`src/rtl/wb_port_arbiter_pkg.sv`:
```
// Shared constants for the register-file writeback port arbiter.
// Source indices name the requesters that feed wb_src.
package wb_port_arbiter_pkg;

  localparam int WB_SRC_PIPE = 0;
  localparam int WB_SRC_DIV  = 1;
  localparam int WB_SRC_FDIV = 2;

  localparam logic [5:0] ADDR_X0 = 6'd0;

  // After secondary k wins, the next search starts at k+1, wrapping back to the first secondary.
  function automatic int rr_next(input int k, input int n);
    return (k == n - 1) ? WB_SRC_DIV : k + 1;
  endfunction

endpackage

```
`src/rtl/wb_port_arbiter_rr_arbiter.sv`:
```
// Round-robin pick among requesters 1..N-1 starting at ptr; bit 0 is never granted.
// Purely combinational, zero latency, no backpressure of its own.
module rr_arbiter #(
  parameter int N = 3
) (
  input  logic [$clog2(N)-1:0] ptr,
  input  logic [N-1:0]         req,
  output logic [N-1:0]         grant,
  output logic [$clog2(N)-1:0] idx,
  output logic                 found
);

  assign found = |req[N-1:1];

  always_comb begin
    int c;
    c     = 0;
    grant = '0;
    idx   = '0;
    // Walk offsets from farthest to nearest so the nearest valid candidate overwrites the rest.
    for (int o = N - 2; o >= 0; o--) begin
      c = ((int'(ptr) - 1 + o) % (N - 1)) + 1;
      if (c >= 1 && req[c]) begin
        grant    = '0;
        grant[c] = 1'b1;
        idx      = $clog2(N)'(c);
      end
    end
  end

endmodule

```
`src/rtl/wb_port_arbiter.sv`:
```
// Shares the regfile write port: pipeline first, secondaries round-robin, starvation-bounded.
// Grant in cycle t appears on wb_* in t+1; one write per cycle, no output backpressure.
module wb_port_arbiter
  import wb_port_arbiter_pkg::*;
#(
  parameter int N_REQ    = 3,
  parameter int ADDR_W   = 6,
  parameter int DATA_W   = 32,
  parameter int MAX_WAIT = 4
) (
  input  logic                      clk,
  input  logic                      reset_n,
  input  logic                      flush_in,
  input  logic [N_REQ-1:0]          req_valid,
  output logic [N_REQ-1:0]          req_ready,
  input  logic [N_REQ*ADDR_W-1:0]   req_addr,
  input  logic [N_REQ*DATA_W-1:0]   req_data,
  output logic                      wb_wena,
  output logic [ADDR_W-1:0]         wb_addr,
  output logic [DATA_W-1:0]         wb_data,
  output logic [$clog2(N_REQ)-1:0]  wb_src,
  output logic                      fpu_dirty
);

  localparam int SRC_W = $clog2(N_REQ);
  localparam int CNT_W = $clog2(MAX_WAIT + 1);
  localparam logic [ADDR_W-1:0] X0 = ADDR_W'(ADDR_X0);

  logic [SRC_W-1:0]  rr_ptr;
  logic [CNT_W-1:0]  starve_cnt;
  logic [N_REQ-1:0]  rr_grant;
  logic [SRC_W-1:0]  rr_idx;
  logic              sec_any;
  logic              force_sec;
  logic [N_REQ-1:0]  grant;
  logic [SRC_W-1:0]  gnt_idx;
  logic              gnt_any;
  logic              sec_win;
  logic [ADDR_W-1:0] gnt_addr;
  logic [DATA_W-1:0] gnt_data;
  logic              gnt_write;

  rr_arbiter #(.N(N_REQ)) u_rr (
    .ptr   (rr_ptr),
    .req   (req_valid),
    .grant (rr_grant),
    .idx   (rr_idx),
    .found (sec_any)
  );

  assign force_sec = (starve_cnt == CNT_W'(MAX_WAIT)) && sec_any;

  always_comb begin
    grant   = '0;
    gnt_idx = '0;
    gnt_any = 1'b0;
    if (reset_n) begin
      if (force_sec) begin
        grant   = rr_grant;
        gnt_idx = rr_idx;
        gnt_any = 1'b1;
      end else if (req_valid[0] && !flush_in) begin
        grant[0] = 1'b1;
        gnt_idx  = SRC_W'(WB_SRC_PIPE);
        gnt_any  = 1'b1;
      end else if (sec_any) begin
        grant   = rr_grant;
        gnt_idx = rr_idx;
        gnt_any = 1'b1;
      end
    end
  end

  assign req_ready = grant;
  assign gnt_addr  = req_addr[int'(gnt_idx)*ADDR_W +: ADDR_W];
  assign gnt_data  = req_data[int'(gnt_idx)*DATA_W +: DATA_W];
  assign sec_win   = gnt_any && (gnt_idx != SRC_W'(WB_SRC_PIPE));
  // x0 writes complete the handshake but never reach the regfile.
  assign gnt_write = gnt_any && (gnt_addr != X0);

  always_ff @(posedge clk) begin
    if (!reset_n) begin
      wb_wena    <= 1'b0;
      wb_addr    <= '0;
      wb_data    <= '0;
      wb_src     <= '0;
      fpu_dirty  <= 1'b0;
      rr_ptr     <= SRC_W'(WB_SRC_DIV);
      starve_cnt <= '0;
    end else begin
      wb_wena   <= gnt_write;
      fpu_dirty <= gnt_write && gnt_addr[ADDR_W-1];
      if (gnt_any) begin
        wb_addr <= gnt_addr;
        wb_data <= gnt_data;
        wb_src  <= gnt_idx;
      end
      if (sec_win) begin
        rr_ptr <= SRC_W'(rr_next(int'(gnt_idx), N_REQ));
      end
      if (sec_win || !sec_any) begin
        starve_cnt <= '0;
      end else if (grant[0] && starve_cnt != CNT_W'(MAX_WAIT)) begin
        starve_cnt <= starve_cnt + CNT_W'(1);
      end
    end
  end

endmodule

```
`config.mk`:
```
export PLATFORM = ihp-sg13g2
export DESIGN_NAME = wb_port_arbiter
export DESIGN_NICKNAME = d
export VERILOG_FILES = /design/src/rtl/wb_port_arbiter_pkg.sv /design/src/rtl/wb_port_arbiter_rr_arbiter.sv /design/src/rtl/wb_port_arbiter.sv
export SDC_FILE = /design/constraint.sdc
export NUM_CORES = 1
export LEC_CHECK = 0
export BUFFER_PORTS_ARGS = -buffer_cell sg13g2_buf_2
export CORE_MARGIN = 18
export CORE_UTILIZATION = 46
export DETAILED_ROUTE_END_ITERATION = 12
export PLACE_DENSITY = 0.88
export SLEW_MARGIN = 20
export SYNTH_ARGS = -nofsm -noshare
export SYNTH_HDL_FRONTEND = slang
export SYNTH_SLANG_ARGS = --single-unit
```
`constraint.sdc`:
```
create_clock -name clk -period 2.4 [get_ports clk]
set_clock_uncertainty 0.2 [all_clocks]
set_input_delay 0.36 -clock clk [delete_from_list [all_inputs] [get_ports clk]]
set_output_delay 0.36 -clock clk [all_outputs]
set_load 0.02 [all_outputs]
```
`ihp-sg13g2_excerpts/config.mk`:
```
# From ihp-sg13g2/config.mk (excerpt)
# A value set with ?= is a default, which the design's own settings replace.
export DONT_USE_CELLS += \
sg13g2_lgcp_1 \
sg13g2_sighold \
sg13g2_slgcp_1 \
sg13g2_dfrbp_2
export IO_PLACER_V ?= Metal2
export IO_PLACER_H ?= Metal3
export MIN_ROUTING_LAYER    ?= Metal2
export MAX_ROUTING_LAYER    ?= Metal5
```
`ihp-sg13g2_excerpts/tech.lef`:
```
# From ihp-sg13g2/lef/sg13g2_tech.lef (excerpt)
LAYER Metal1
  TYPE ROUTING ;
  DIRECTION HORIZONTAL ;
  PITCH 0.42 ;
  WIDTH 0.16 ;
END Metal1
LAYER Metal2
  TYPE ROUTING ;
  DIRECTION VERTICAL ;
  PITCH 0.48 ;
  WIDTH 0.20 ;
END Metal2
LAYER Metal3
  TYPE ROUTING ;
  DIRECTION HORIZONTAL ;
  PITCH 0.42 ;
  WIDTH 0.20 ;
END Metal3
LAYER Metal4
  TYPE ROUTING ;
  DIRECTION VERTICAL ;
  PITCH 0.48 ;
  WIDTH 0.20 ;
END Metal4
LAYER Metal5
  TYPE ROUTING ;
  DIRECTION HORIZONTAL ;
  PITCH 0.42 ;
  WIDTH 0.20 ;
END Metal5
# From ihp-sg13g2/lef/sg13g2_stdcell.lef (excerpt)
SITE CoreSite
  CLASS CORE ;
  SIZE 0.48 BY 3.78 ;
END CoreSite
```
`ihp-sg13g2_excerpts/setRC.tcl`:
```
# From ihp-sg13g2/setRC.tcl (excerpt)
# Resistance in kohm and capacitance in pF, per um of wire. Final timing uses extracted values instead.
set_layer_rc -layer Metal2 -resistance 2.53519E-03 -capacitance 1.69121E-04
set_layer_rc -layer Metal3 -resistance 1.54329E-03 -capacitance 1.82832E-04
set_layer_rc -layer Metal4 -resistance 6.31424E-04 -capacitance 1.66454E-04
set_layer_rc -layer Metal5 -resistance 6.84051E-04 -capacitance 8.57431E-05
set_wire_rc -signal -resistance 2.07259E-03 -capacitance 1.73072E-04
set_wire_rc -clock -resistance 2.48603E-03 -capacitance 1.44812E-04
```
`ihp-sg13g2_excerpts/cells.lib`:
```
/* An excerpt, not the whole library; the values are those that the flow read. It holds, for a
   selection of cell families, the type with the most instances after synthesis. Some cells of the
   worst setup path after layout are included. Some of that path's arcs have their delay table, in
   full. Other cells, attributes and tables are omitted. */
/* ihp-sg13g2/lib/sg13g2_stdcell_typ_1p20V_25C.lib */
library (sg13g2_stdcell_typ_1p20V_25C) {
  delay_model : table_lookup;
  capacitive_load_unit (1,pf);
  leakage_power_unit : "1pW";
  time_unit : "1ns";
  voltage_unit : "1V";
  nom_temperature : 25;
  nom_voltage : 1.2;
  operating_conditions (sg13g2_stdcell_typ_1p20V_25C) {
    process : 1;
    temperature : 25;
    voltage : 1.2;
  }
  lu_table_template (TIMING_DELAY_7x7ds1) {
    variable_1 : input_net_transition;
    variable_2 : total_output_net_capacitance;
  }
  cell (sg13g2_and2_1) {
    area : 9.072;
    pin (X) {
      direction : "output";
      function : "(A*B)";
      max_capacitance : 0.3;
      timing () {
        related_pin : "B";
        timing_sense : positive_unate;
        timing_type : combinational;
        cell_fall (TIMING_DELAY_7x7ds1) {
          index_1 ("0.0186, 0.0966, 0.174, 0.3294, 0.6408, 1.263, 2.5074");
          index_2 ("0.001, 0.0234, 0.039, 0.0648, 0.108, 0.18, 0.3");
          values ( \
            "0.0614448, 0.117965, 0.153018, 0.210706, 0.306659, 0.466508, 0.732921", \
            "0.0973659, 0.155017, 0.190214, 0.247848, 0.344, 0.503835, 0.770086", \
            "0.120862, 0.179861, 0.215178, 0.272913, 0.36892, 0.528953, 0.795142", \
            "0.154212, 0.216689, 0.252002, 0.309939, 0.406068, 0.566132, 0.832455", \
            "0.199945, 0.269128, 0.304506, 0.362277, 0.458214, 0.618285, 0.88465", \
            "0.256306, 0.336777, 0.373573, 0.431159, 0.526749, 0.68673, 0.952606", \
            "0.325908, 0.424188, 0.463893, 0.524454, 0.62005, 0.77953, 1.04597" \
          );
        }
      }
    }
    pin (A) {
      direction : "input";
      capacitance : 0.00254256;
      rise_capacitance : 0.00254437;
      fall_capacitance : 0.00254074;
    }
    pin (B) {
      direction : "input";
      capacitance : 0.00253612;
      rise_capacitance : 0.0025895;
      fall_capacitance : 0.00248274;
    }
  }
  cell (sg13g2_dfrbpq_1) {
    area : 48.9888;
    cell_leakage_power : 510.516;
    pin (Q) {
      direction : "output";
      function : "IQ";
      max_capacitance : 0.3;
    }
    pin (CLK) {
      direction : "input";
      capacitance : 0.00276968;
      rise_capacitance : 0.00296935;
      fall_capacitance : 0.00253673;
    }
    pin (D) {
      direction : "input";
      capacitance : 0.00141962;
      rise_capacitance : 0.00140953;
      fall_capacitance : 0.00142972;
    }
    pin (RESET_B) {
      direction : "input";
      capacitance : 0.00508666;
      rise_capacitance : 0.00509659;
      fall_capacitance : 0.00507838;
    }
    ff (IQ,IQN) {
      clear : "RESET_B'";
      clocked_on : "CLK";
      next_state : "D";
    }
  }
  cell (sg13g2_inv_1) {
    area : 5.4432;
    pin (Y) {
      direction : "output";
      function : "!(A)";
      max_capacitance : 0.3;
      timing () {
        related_pin : "A";
        timing_sense : negative_unate;
        timing_type : combinational;
        cell_fall (TIMING_DELAY_7x7ds1) {
          index_1 ("0.0186, 0.0966, 0.174, 0.3294, 0.6408, 1.263, 2.5074");
          index_2 ("0.001, 0.0234, 0.039, 0.0648, 0.108, 0.18, 0.3");
          values ( \
            "0.0198838, 0.0721482, 0.106608, 0.163526, 0.258838, 0.417664, 0.68239", \
            "0.0396842, 0.11785, 0.155482, 0.21366, 0.309006, 0.467732, 0.732414", \
            "0.0504068, 0.151895, 0.196172, 0.259858, 0.357974, 0.517016, 0.781368", \
            "0.0639681, 0.20284, 0.259958, 0.33725, 0.447722, 0.613551, 0.87889", \
            "0.0825663, 0.278092, 0.355484, 0.457674, 0.59548, 0.788178, 1.07181", \
            "0.10692, 0.382434, 0.493138, 0.633677, 0.820791, 1.06594, 1.40599", \
            "0.138582, 0.518518, 0.678865, 0.883179, 1.1421, 1.4823, 1.92415" \
          );
        }
      }
    }
    pin (A) {
      direction : "input";
      capacitance : 0.00286745;
      rise_capacitance : 0.0029192;
      fall_capacitance : 0.00281571;
    }
  }
  cell (sg13g2_mux2_1) {
    area : 18.144;
    cell_leakage_power : 246.339;
    pin (X) {
      direction : "output";
      function : "(!S*A0)+(S*A1)";
      max_capacitance : 0.3;
    }
    pin (A0) {
      direction : "input";
      capacitance : 0.00278055;
      rise_capacitance : 0.00282301;
      fall_capacitance : 0.00273808;
    }
    pin (A1) {
      direction : "input";
      capacitance : 0.00288461;
      rise_capacitance : 0.0029269;
      fall_capacitance : 0.00284232;
    }
    pin (S) {
      direction : "input";
      capacitance : 0.00505031;
      rise_capacitance : 0.00509659;
      fall_capacitance : 0.00500403;
    }
  }
  cell (sg13g2_nand3_1) {
    area : 9.072;
    cell_leakage_power : 87.1848;
    pin (Y) {
      direction : "output";
      function : "!(A*B*C)";
      max_capacitance : 0.3;
    }
    pin (A) {
      direction : "input";
      capacitance : 0.00287977;
      rise_capacitance : 0.00291574;
      fall_capacitance : 0.0028438;
    }
    pin (B) {
      direction : "input";
      capacitance : 0.00300949;
      rise_capacitance : 0.00311491;
      fall_capacitance : 0.00290407;
    }
    pin (C) {
      direction : "input";
      capacitance : 0.00297917;
      rise_capacitance : 0.00310025;
      fall_capacitance : 0.00285809;
    }
  }
  cell (sg13g2_nand3b_1) {
    area : 12.7008;
    pin (Y) {
      direction : "output";
      function : "!(!A_N*B*C)";
      max_capacitance : 0.3;
      timing () {
        related_pin : "A_N";
        timing_sense : positive_unate;
        timing_type : combinational;
        cell_fall (TIMING_DELAY_7x7ds1) {
          index_1 ("0.0186, 0.0966, 0.174, 0.3294, 0.6408, 1.263, 2.5074");
          index_2 ("0.001, 0.0234, 0.039, 0.0648, 0.108, 0.18, 0.3");
          values ( \
            "0.0761481, 0.214057, 0.307378, 0.461502, 0.71923, 1.14883, 1.86472", \
            "0.107709, 0.245637, 0.339225, 0.493611, 0.751407, 1.18122, 1.89755", \
            "0.127132, 0.265134, 0.35891, 0.513288, 0.772956, 1.2013, 1.91731", \
            "0.155041, 0.292877, 0.386609, 0.541097, 0.799201, 1.22905, 1.94541", \
            "0.192686, 0.330485, 0.424028, 0.578499, 0.836764, 1.26663, 1.98261", \
            "0.239366, 0.381156, 0.473999, 0.627672, 0.88559, 1.31557, 2.03175", \
            "0.293573, 0.447047, 0.540555, 0.693723, 0.950757, 1.38022, 2.09688" \
          );
        }
      }
    }
    pin (A_N) {
      direction : "input";
      capacitance : 0.00222256;
      rise_capacitance : 0.00225252;
      fall_capacitance : 0.00219259;
    }
    pin (B) {
      direction : "input";
      capacitance : 0.00297309;
      rise_capacitance : 0.00307879;
      fall_capacitance : 0.00286738;
    }
    pin (C) {
      direction : "input";
      capacitance : 0.00298984;
      rise_capacitance : 0.00311115;
      fall_capacitance : 0.00286853;
    }
  }
  cell (sg13g2_o21ai_1) {
    area : 9.072;
    cell_leakage_power : 126.64;
    pin (Y) {
      direction : "output";
      function : "!((A1+A2)*B1)";
      max_capacitance : 0.3;
    }
    pin (A1) {
      direction : "input";
      capacitance : 0.00337155;
      rise_capacitance : 0.00346418;
      fall_capacitance : 0.00327892;
    }
    pin (A2) {
      direction : "input";
      capacitance : 0.0033406;
      rise_capacitance : 0.00352754;
      fall_capacitance : 0.00315366;
    }
    pin (B1) {
      direction : "input";
      capacitance : 0.00320963;
      rise_capacitance : 0.00329962;
      fall_capacitance : 0.00311964;
    }
  }
}
```
# Yosys cells after proc, flatten, opt, wreduce, memory -nomap -nowiden
# Index checks and enable logic that the tools add are counted.
[word_totals]
ff_bits = 47
word_cells = 73
inputBits = 120
output_inout_bits = 45
[classes]
n_shift = 2
muxes = 28
n_lt_le_gt_ge = 6
n_mul = 1
n_addsub = 6
bitwise = 3
n_reduce_logical = 17
n_eq_ne = 3
[op_table]
columns = ["cell", "n"]
rows = [
  ["variable part select 96 x 8 -> 32 bit", 1],
  ["greater-or-equal comparator 32 x 1 -> 1 bit (second input constant)", 2],
  ["greater-or-equal comparator 32 x 2 -> 1 bit (second input constant)", 2],
  ["less-than comparator 32 x 4 -> 1 bit (second input constant)", 2],
  ["adder 32 x 2 -> 32 bit (second input constant)", 1],
  ["variable part select 18 x 6 -> 6 bit", 1],
  ["two-way mux 2 bit", 8],
  ["two-way mux 3 bit", 5],
  ["two-way mux 1 bit", 11],
  ["logical AND 1 bit", 10],
  ["adder 2 x 2 -> 3 bit (second input constant)", 2],
  ["nonzero test 6 bit", 1],
  ["binary-select mux 1 bit (select 2 bit)", 2],
  ["demux 1 bit (select 2 bit)", 2],
  ["multiplier 2 x 2 -> 4 bit (second input constant)", 1],
  ["OR reduction 2 bit", 2],
  ["adder 3 x 1 -> 3 bit (second input constant)", 1],
  ["== test 3 bit (second input constant)", 1],
  ["inequality test 3 bit (second input constant)", 1],
  ["subtractor 2 x 1 -> 3 bit (second input constant)", 1],
  ["adder 2 x 1 -> 2 bit (second input constant)", 1],
  ["bitwise AND 1 bit", 2],
  ["== test 2 bit (second input constant)", 1],
  ["zero test 1 bit", 2],
  ["3 further kinds", 3],
]

# Logic depth before layout (Yosys ltp)
[depth]
word_depth = 19
depth_mapped = 10
mapped_depth_nobuf = 7

# Modules after synthesis
# From an unflattened synthesis, not the netlist that was laid out.
[unflattened]
hier_cells = 382
hier_area_um2 = 5919.1
[by_module_without_submodules]
columns = ["mod", "seq_area_each_um2", "area_per_inst_um2", "cells_per_inst", "instances"]
rows = [
  ["wb_port_arbiter", 2302.5, 5826.6, 371, 1],
  ["rr_arbiter", 0.0, 92.5, 11, 1],
]

# Worst setup path after synthesis
# No wires, ideal clock.
[synth_path]
path_kind = "in2out"
start = "in reset_n"
end = "out req_ready[2]"
path_stages = 7
n_path_buf = 2
setup_slack_ps = 827
arrival_time_ps = 1013
t_required_ps = 1840
cell_sequence = "inv_2 > nor4_2 > nor2_1 > or3_1 > buf_8 > inv_16 > buf_16"
[synth_via]
elab_chain_len = 1
[synth_rtl]
columns = ["item", "line_no", "source"]
rows = [
  ["start, declared", "wb_port_arbiter.sv:12", "input logic reset_n,"],
  ["two-way mux 3 bit", "wb_port_arbiter.sv:57", "if (reset_n) begin"],
  ["end, declared", "wb_port_arbiter.sv:15", "output logic [N_REQ-1:0] req_ready,"],
]
# No other way between the ends.

# Worst setup path in the final report
[layout_path]
start = "reg rr_ptr[0]"
end = "out req_ready[1]"
[layout_via]
elab_chain_len = 14
elab_cells_between_ends = 32
classes_between = "4 x add/sub; 6 x order compare; 16 x mux; 2 x bitwise; 4 x reduce/logical"
[layout_rtl]
columns = ["item", "line_no", "source"]
rows = [
  ["start, declared", "wb_port_arbiter.sv:29", "logic [SRC_W-1:0] rr_ptr;"],
  ["start signal, assigned", "wb_port_arbiter.sv:88", "rr_ptr <= SRC_W'(WB_SRC_DIV);"],
  ["start signal, assigned", "wb_port_arbiter.sv:99", "rr_ptr <= SRC_W'(rr_next(int'(gnt_idx), N_REQ));"],
  ["subtractor 2 x 1 -> 3 bit *", "wb_port_arbiter_rr_arbiter.sv:22", "c = ((int'(ptr) - 1 + o) % (N - 1)) + 1;"],
  ["adder 32 x 2 -> 32 bit", "wb_port_arbiter_rr_arbiter.sv:22", ""],
  ["bitwise AND 1 bit (no source line)", "-", ""],
  ["adder 2 x 2 -> 3 bit", "wb_port_arbiter_rr_arbiter.sv:22", ""],
  ["greater-or-equal comparator 32 x 1 -> 1 bit (not written as such), or another cell as far along", "wb_port_arbiter_rr_arbiter.sv:25", "grant[c] = 1'b1;"],
  ["logical AND 1 bit (not written as such) / two-way mux 1 bit (equally long branches)", "wb_port_arbiter_rr_arbiter.sv:25, wb_port_arbiter_rr_arbiter.sv:23", ""],
  ["two-way mux 1 bit (on tied branches)", "wb_port_arbiter_rr_arbiter.sv:25, wb_port_arbiter_rr_arbiter.sv:23", ""],
  ["demux 1 bit (select 2 bit) / logical AND 1 bit (equally long branches)", "wb_port_arbiter_rr_arbiter.sv:25, wb_port_arbiter_rr_arbiter.sv:23", ""],
  ["two-way mux 3 bit", "wb_port_arbiter_rr_arbiter.sv:23", "if (c >= 1 && req[c]) begin"],
  ["two-way mux 3 bit *", "wb_port_arbiter_rr_arbiter.sv:23", ""],
  ["two-way mux 3 bit", "wb_port_arbiter.sv:66", "end else if (sec_any) begin"],
  ["two-way mux 2 bit", "wb_port_arbiter.sv:62", "end else if (req_valid[0] && !flush_in) begin"],
  ["two-way mux 3 bit *", "wb_port_arbiter.sv:58", "if (force_sec) begin"],
  ["two-way mux 3 bit *", "wb_port_arbiter.sv:57", ""],
]
# Mark *: on every way between the ends. The rest lies on a longest branch, timed or not. The select of a mux whose other input is x is not followed.

# Use of the excerpt's cells after synthesis
[synth_cell_usage]
columns = ["cell_type", "n", "area_um2"]
rows = [
  ["o21ai_1", 73, 662.3],
  ["dfrbpq_1", 47, 2302.5],
  ["nand3_1", 40, 362.9],
  ["mux2_1", 32, 580.6],
  ["and2_1", 6, 54.4],
  ["inv_1", 6, 32.7],
  ["nand3b_1", 2, 25.4],
  ["types not in the excerpt (27)", 147, 1828.7],
  ["total", 353, 5849.4],
]

# Worst setup path after layout, arc by arc
# Extracted parasitics: loads include the wires, and delays are computed at the effective capacitance, not at the whole load.
[layout_launch]
path_kind = "reg2out"
launch_clk_at_ns = 0.2264
[layout_arcs]
columns = ["cell_type", "pins", "edges", "wire_delay_in_ns", "input_slew_ns", "load_cap_pF", "cell_delay_ns", "out_arrival_ns"]
rows = [
  ["dfrbpq_1", "CLK -> Q", "rise -> fall", 0.0000, 0.0483, 0.0295, 0.2366, 0.4630],
  ["buf_1", "A -> X", "fall -> fall", 0.0005, 0.0959, 0.0199, 0.1329, 0.5964],
  ["nand3b_1", "A_N -> Y", "fall -> fall", 0.0000, 0.0706, 0.0200, 0.2144, 0.8109],
  ["and2_1", "B -> X", "fall -> fall", 0.0001, 0.1929, 0.0038, 0.1322, 0.9432],
  ["o21ai_1", "B1 -> Y", "fall -> rise", 0.0000, 0.0280, 0.0100, 0.0614, 1.0046],
  ["buf_1", "A -> X", "rise -> rise", 0.0001, 0.1318, 0.0243, 0.1613, 1.1660],
  ["inv_1", "A -> Y", "rise -> fall", 0.0004, 0.1057, 0.0032, 0.0490, 1.2154],
  ["buf_2", "A -> X", "fall -> fall", 0.0000, 0.0321, 0.0223, 0.0958, 1.3113],
]
[layout_capture]
arrival_time_ns = 1.3116
t_required_ns = 1.8400
setup_slack_ns = 0.5284

==> reports/metrics.cfg <==
[floorplan]
initial_core_util_pct = 47.5
dieHeight_um = 149
die_area_mm2 = 0.0221
fp.dieW_um = 149
pin_count = 165
std_cell_rows = 29
core_region_area_mm2 = 0.0123
n_tap_cell = 0

[power]
powerDensity_mw_per_mm2 = 246
ir_drop_mv = 2.49
p_leak_nw = 339

[sta]
period_needed_ns = 1.87
relSlewSlack_pct = 84.6
slew_violations = 0
setup-violations-final = 0
finalSetupTns_ns = 0
rsz0062_at_grt = false
setup_ws_ns = 0.528
worst_pin_slew_ns = 0.387
hold_viol = 0
fin_crit_sh_pct = 78.0
timing.fmax_ghz = 0.534
drv_fanout = 0
holdWs_ns = 0.0938

[clock_network]
hold_buffers = 0
post-cts-setup-buffer-count = 0
clock_latency_ns = 0.23
cts_made_buffers = 9
clock-sinks = 47
cts.path.max_buffers = 2
h-tree-depth = 3
cts_root_buf = buf_4
cts_tree = built
cts-resized-gates = 0
clkTransAtPathRegs_ns = 0.05

[routing]
wire_per_inst_um = 26.2
first_iter_violations = 238
ant_nets = 0
dr.pass1.iters = 4
wl_um = 15500
route.detailed.drc = 0
via_per_inst = 5.71
vias = 3377

[final_layout]
layout-drive-gt1-share_pct = 36.7
nets = 712
fillers = 684
area_delta_synth_final_pct = 29.2
n_antenna_cell = 0

[min_path]
holdPathEnd = wb_data[5]$_SDFFE_PN0P_
min_path_cells = 2
min_path_type = reg2reg
min_from = wb_data[5]$_SDFFE_PN0P_

[setup_path]
worstSetupStartpointType = register
r2r_start = rr_ptr[0]$_SDFFE_PN1P_
cp.buffers_inverters = 4
required_ns = 1.84
critical_path_arrival_ns = 1.31
worstPathMaxFanout = 7
r2r_slack_ns = 0.54
reg2reg_to = wb_data[11]$_SDFFE_PN0P_
slowest_stage = dfrbpq_1
timing.critical_path.cells = buf_1, nand3b_1, and2_1, o21ai_1, buf_1, inv_1, buf_2
cp-end-kind = primary output
path_class = reg2out
ff2ff_path_depth = 9
crit_family = buffers and inverters
slowest_delay_ns = 0.24
crit_top_cell = buf_1

[synthesis]
yosys_warnings = 1
syn_inst = 353
synth.area.mux_share_pct = 9.93
synth_simple_gate_area_share_pct = 22.5
ys_types = 34
synth-compound-area-share_pct = 16.1
synth_top_area_share_pct = 39.4
synth_area_mm2 = 0.00585
synthTopCellsByArea = dfrbpq_1, o21ai_1, mux2_1, buf_16, nand3_1
synth_ff_type = dfrbpq_1
synthXorXnorAreaFrac_pct = 0.496
avgSynthCellArea_um2 = 16.6
synth.largest_area_cell = dfrbpq_1
seq_area_frac_synth_pct = 39.4
ys_seq_elements = 47
synth_comb_area_leader = simple AND/OR/NAND/NOR gates

[grt]
use_metal4_pct = 0
grt_pass1_wl_um = 22700
grt_busiest_layer = Metal2
grt_max_degree = 9
metal2_usage_pct = 25.2
grt-ovfl-total = 0
metal3_usage_pct = 12.9
grt_pass1_vias = 3320
antenna_found_initial = 0
grt_usage_pct = 9.17

[placed_design]
dp_hpwl_um = 13300
pre_cts_ws_ns = 0.337
port_buffers = 164
gp_congestion = 0.584

[job]
cap_violations = 0

[status]
status = finished, final reports clean

final cells by class:
class / instances / area [um2] / area share (%)
Clock buffer: 9 / 131 / 1.73
Tie cell: 47 / 341 / 4.51
Clock inverter: 1 / 5.44 / 0.0720
Inverter: 8 / 74.4 / 0.984
Sequential cell: 47 / 2300 / 30.5
Timing Repair Buffer: 209 / 1840 / 24.3
Multi-Input combinational cell: 270 / 2870 / 37.9
routing by layer:
| layer | routed length (um) | up-vias |
|---|---|---|
| Metal2 | 8790 | 1543 |
| Metal4 | 539 | 4 |
| Metal1 | - | 1711 |
| Metal5 | 20 | - |
| Metal3 | 6130 | 119 |
synthesized netlist by cell type, types with 2 or more instances:
| cell | instances |
|---|---|
| a21o_1 | 2 |
| a21oi_1 | 11 |
| a221oi_1 | 6 |
| a22oi_1 | 5 |
| and2_1 | 6 |
| buf_1 | 12 |
| buf_16 | 9 |
| buf_2 | 2 |
| buf_8 | 3 |
| dfrbpq_1 | 47 |
| inv_1 | 6 |
| mux2_1 | 32 |
| nand2_1 | 12 |
| nand2b_1 | 10 |
| nand3_1 | 40 |
| nand3b_1 | 2 |
| nand4_1 | 2 |
| nor2_1 | 14 |
| nor2_2 | 30 |
| nor2b_1 | 10 |
| nor3_1 | 2 |
| o21ai_1 | 73 |
| or2_2 | 2 |
| or3_1 | 4 |
| xor2_1 | 2 |
cell usage in the layout (no fill, tap or decap), types with 4 or more instances in the layout:
master / count
nor2b_1: 10
nand2b_1: 10
and2_1: 6
nor2_2: 30
mux2_1: 32
nand2_1: 12
dfrbpq_1: 47
buf_2: 169
a22oi_1: 5
o21ai_1: 73
or3_1: 4
tiehi: 47
buf_4: 9
a21oi_1: 11
inv_1: 7
buf_1: 39
a221oi_1: 6
nand3_1: 40
nor2_1: 14
worst max-delay path by stage:
| stage | end | cells after the start | start |
|---|---|---|---|
| after detailed placement | wb_data[0]$_SDFFE_PN0P_ | 10 | req_valid[2] |
| after CTS | req_ready[1] | 7 | rr_ptr[0]$_SDFFE_PN1P_ |
| after global placement | wb_data[12]$_SDFFE_PN0P_ | 9 | reset_n |
| after global routing | starve_cnt[0]$_SDFFE_PP0P_ | 8 | rr_ptr[0]$_SDFFE_PN1P_ |
| final | req_ready[1] | 7 | rr_ptr[0]$_SDFFE_PN1P_ |
| after floorplan | req_ready[2] | 7 | reset_n |
worst min-delay path, stage by stage, from the launching register on:
cell and delay (ns):
dfrbpq_1 0.18, nand3_1 0.04, o21ai_1 0.04
stage by stage:
stage / util (%) / cell area [um2] / total power, mW / instances
2_1_floorplan: - / 6180 / 1.42 / 399
3_3_place_gp: 60.3 / 7420 / 1.55 / 581
3_5_place_dp: 60.3 / 7420 / 1.56 / 581
4_1_cts: 61.4 / 7560 / 1.87 / 591
5_1_grt: 61.4 / 7560 / 1.94 / 591
6_report: 61.4 / 7560 / 1.86 / 591
power breakdown:
part | switching [mW] | total (mW) | internal (mW)
clock network | 0.168 | 0.307 | 0.139
registers | 0.0255 | 1.17 | 1.14
logic | 0.210 | 0.388 | 0.178
cell families (layout without fill, tap and decap cells):
group                     after synthesis  in the layout
buffers and inverters                  35            227
DFF                                    47             47
AOI/OAI and AO/OA                      98             98
other                                   1             47
xor gates and xnor gates                2              2
muxes                                  32             32
and+or+nand+nor                       138            138
registers in the layout, indices dropped and copies added, names as in the netlist:
signal      count
rr_ptr          2
wb_data        32
wb_src          2
wb_wena         1
starve_cnt      3
wb_addr         6
fpu_dirty       1
No activity file was read; power rests on OpenSTA's default activity.
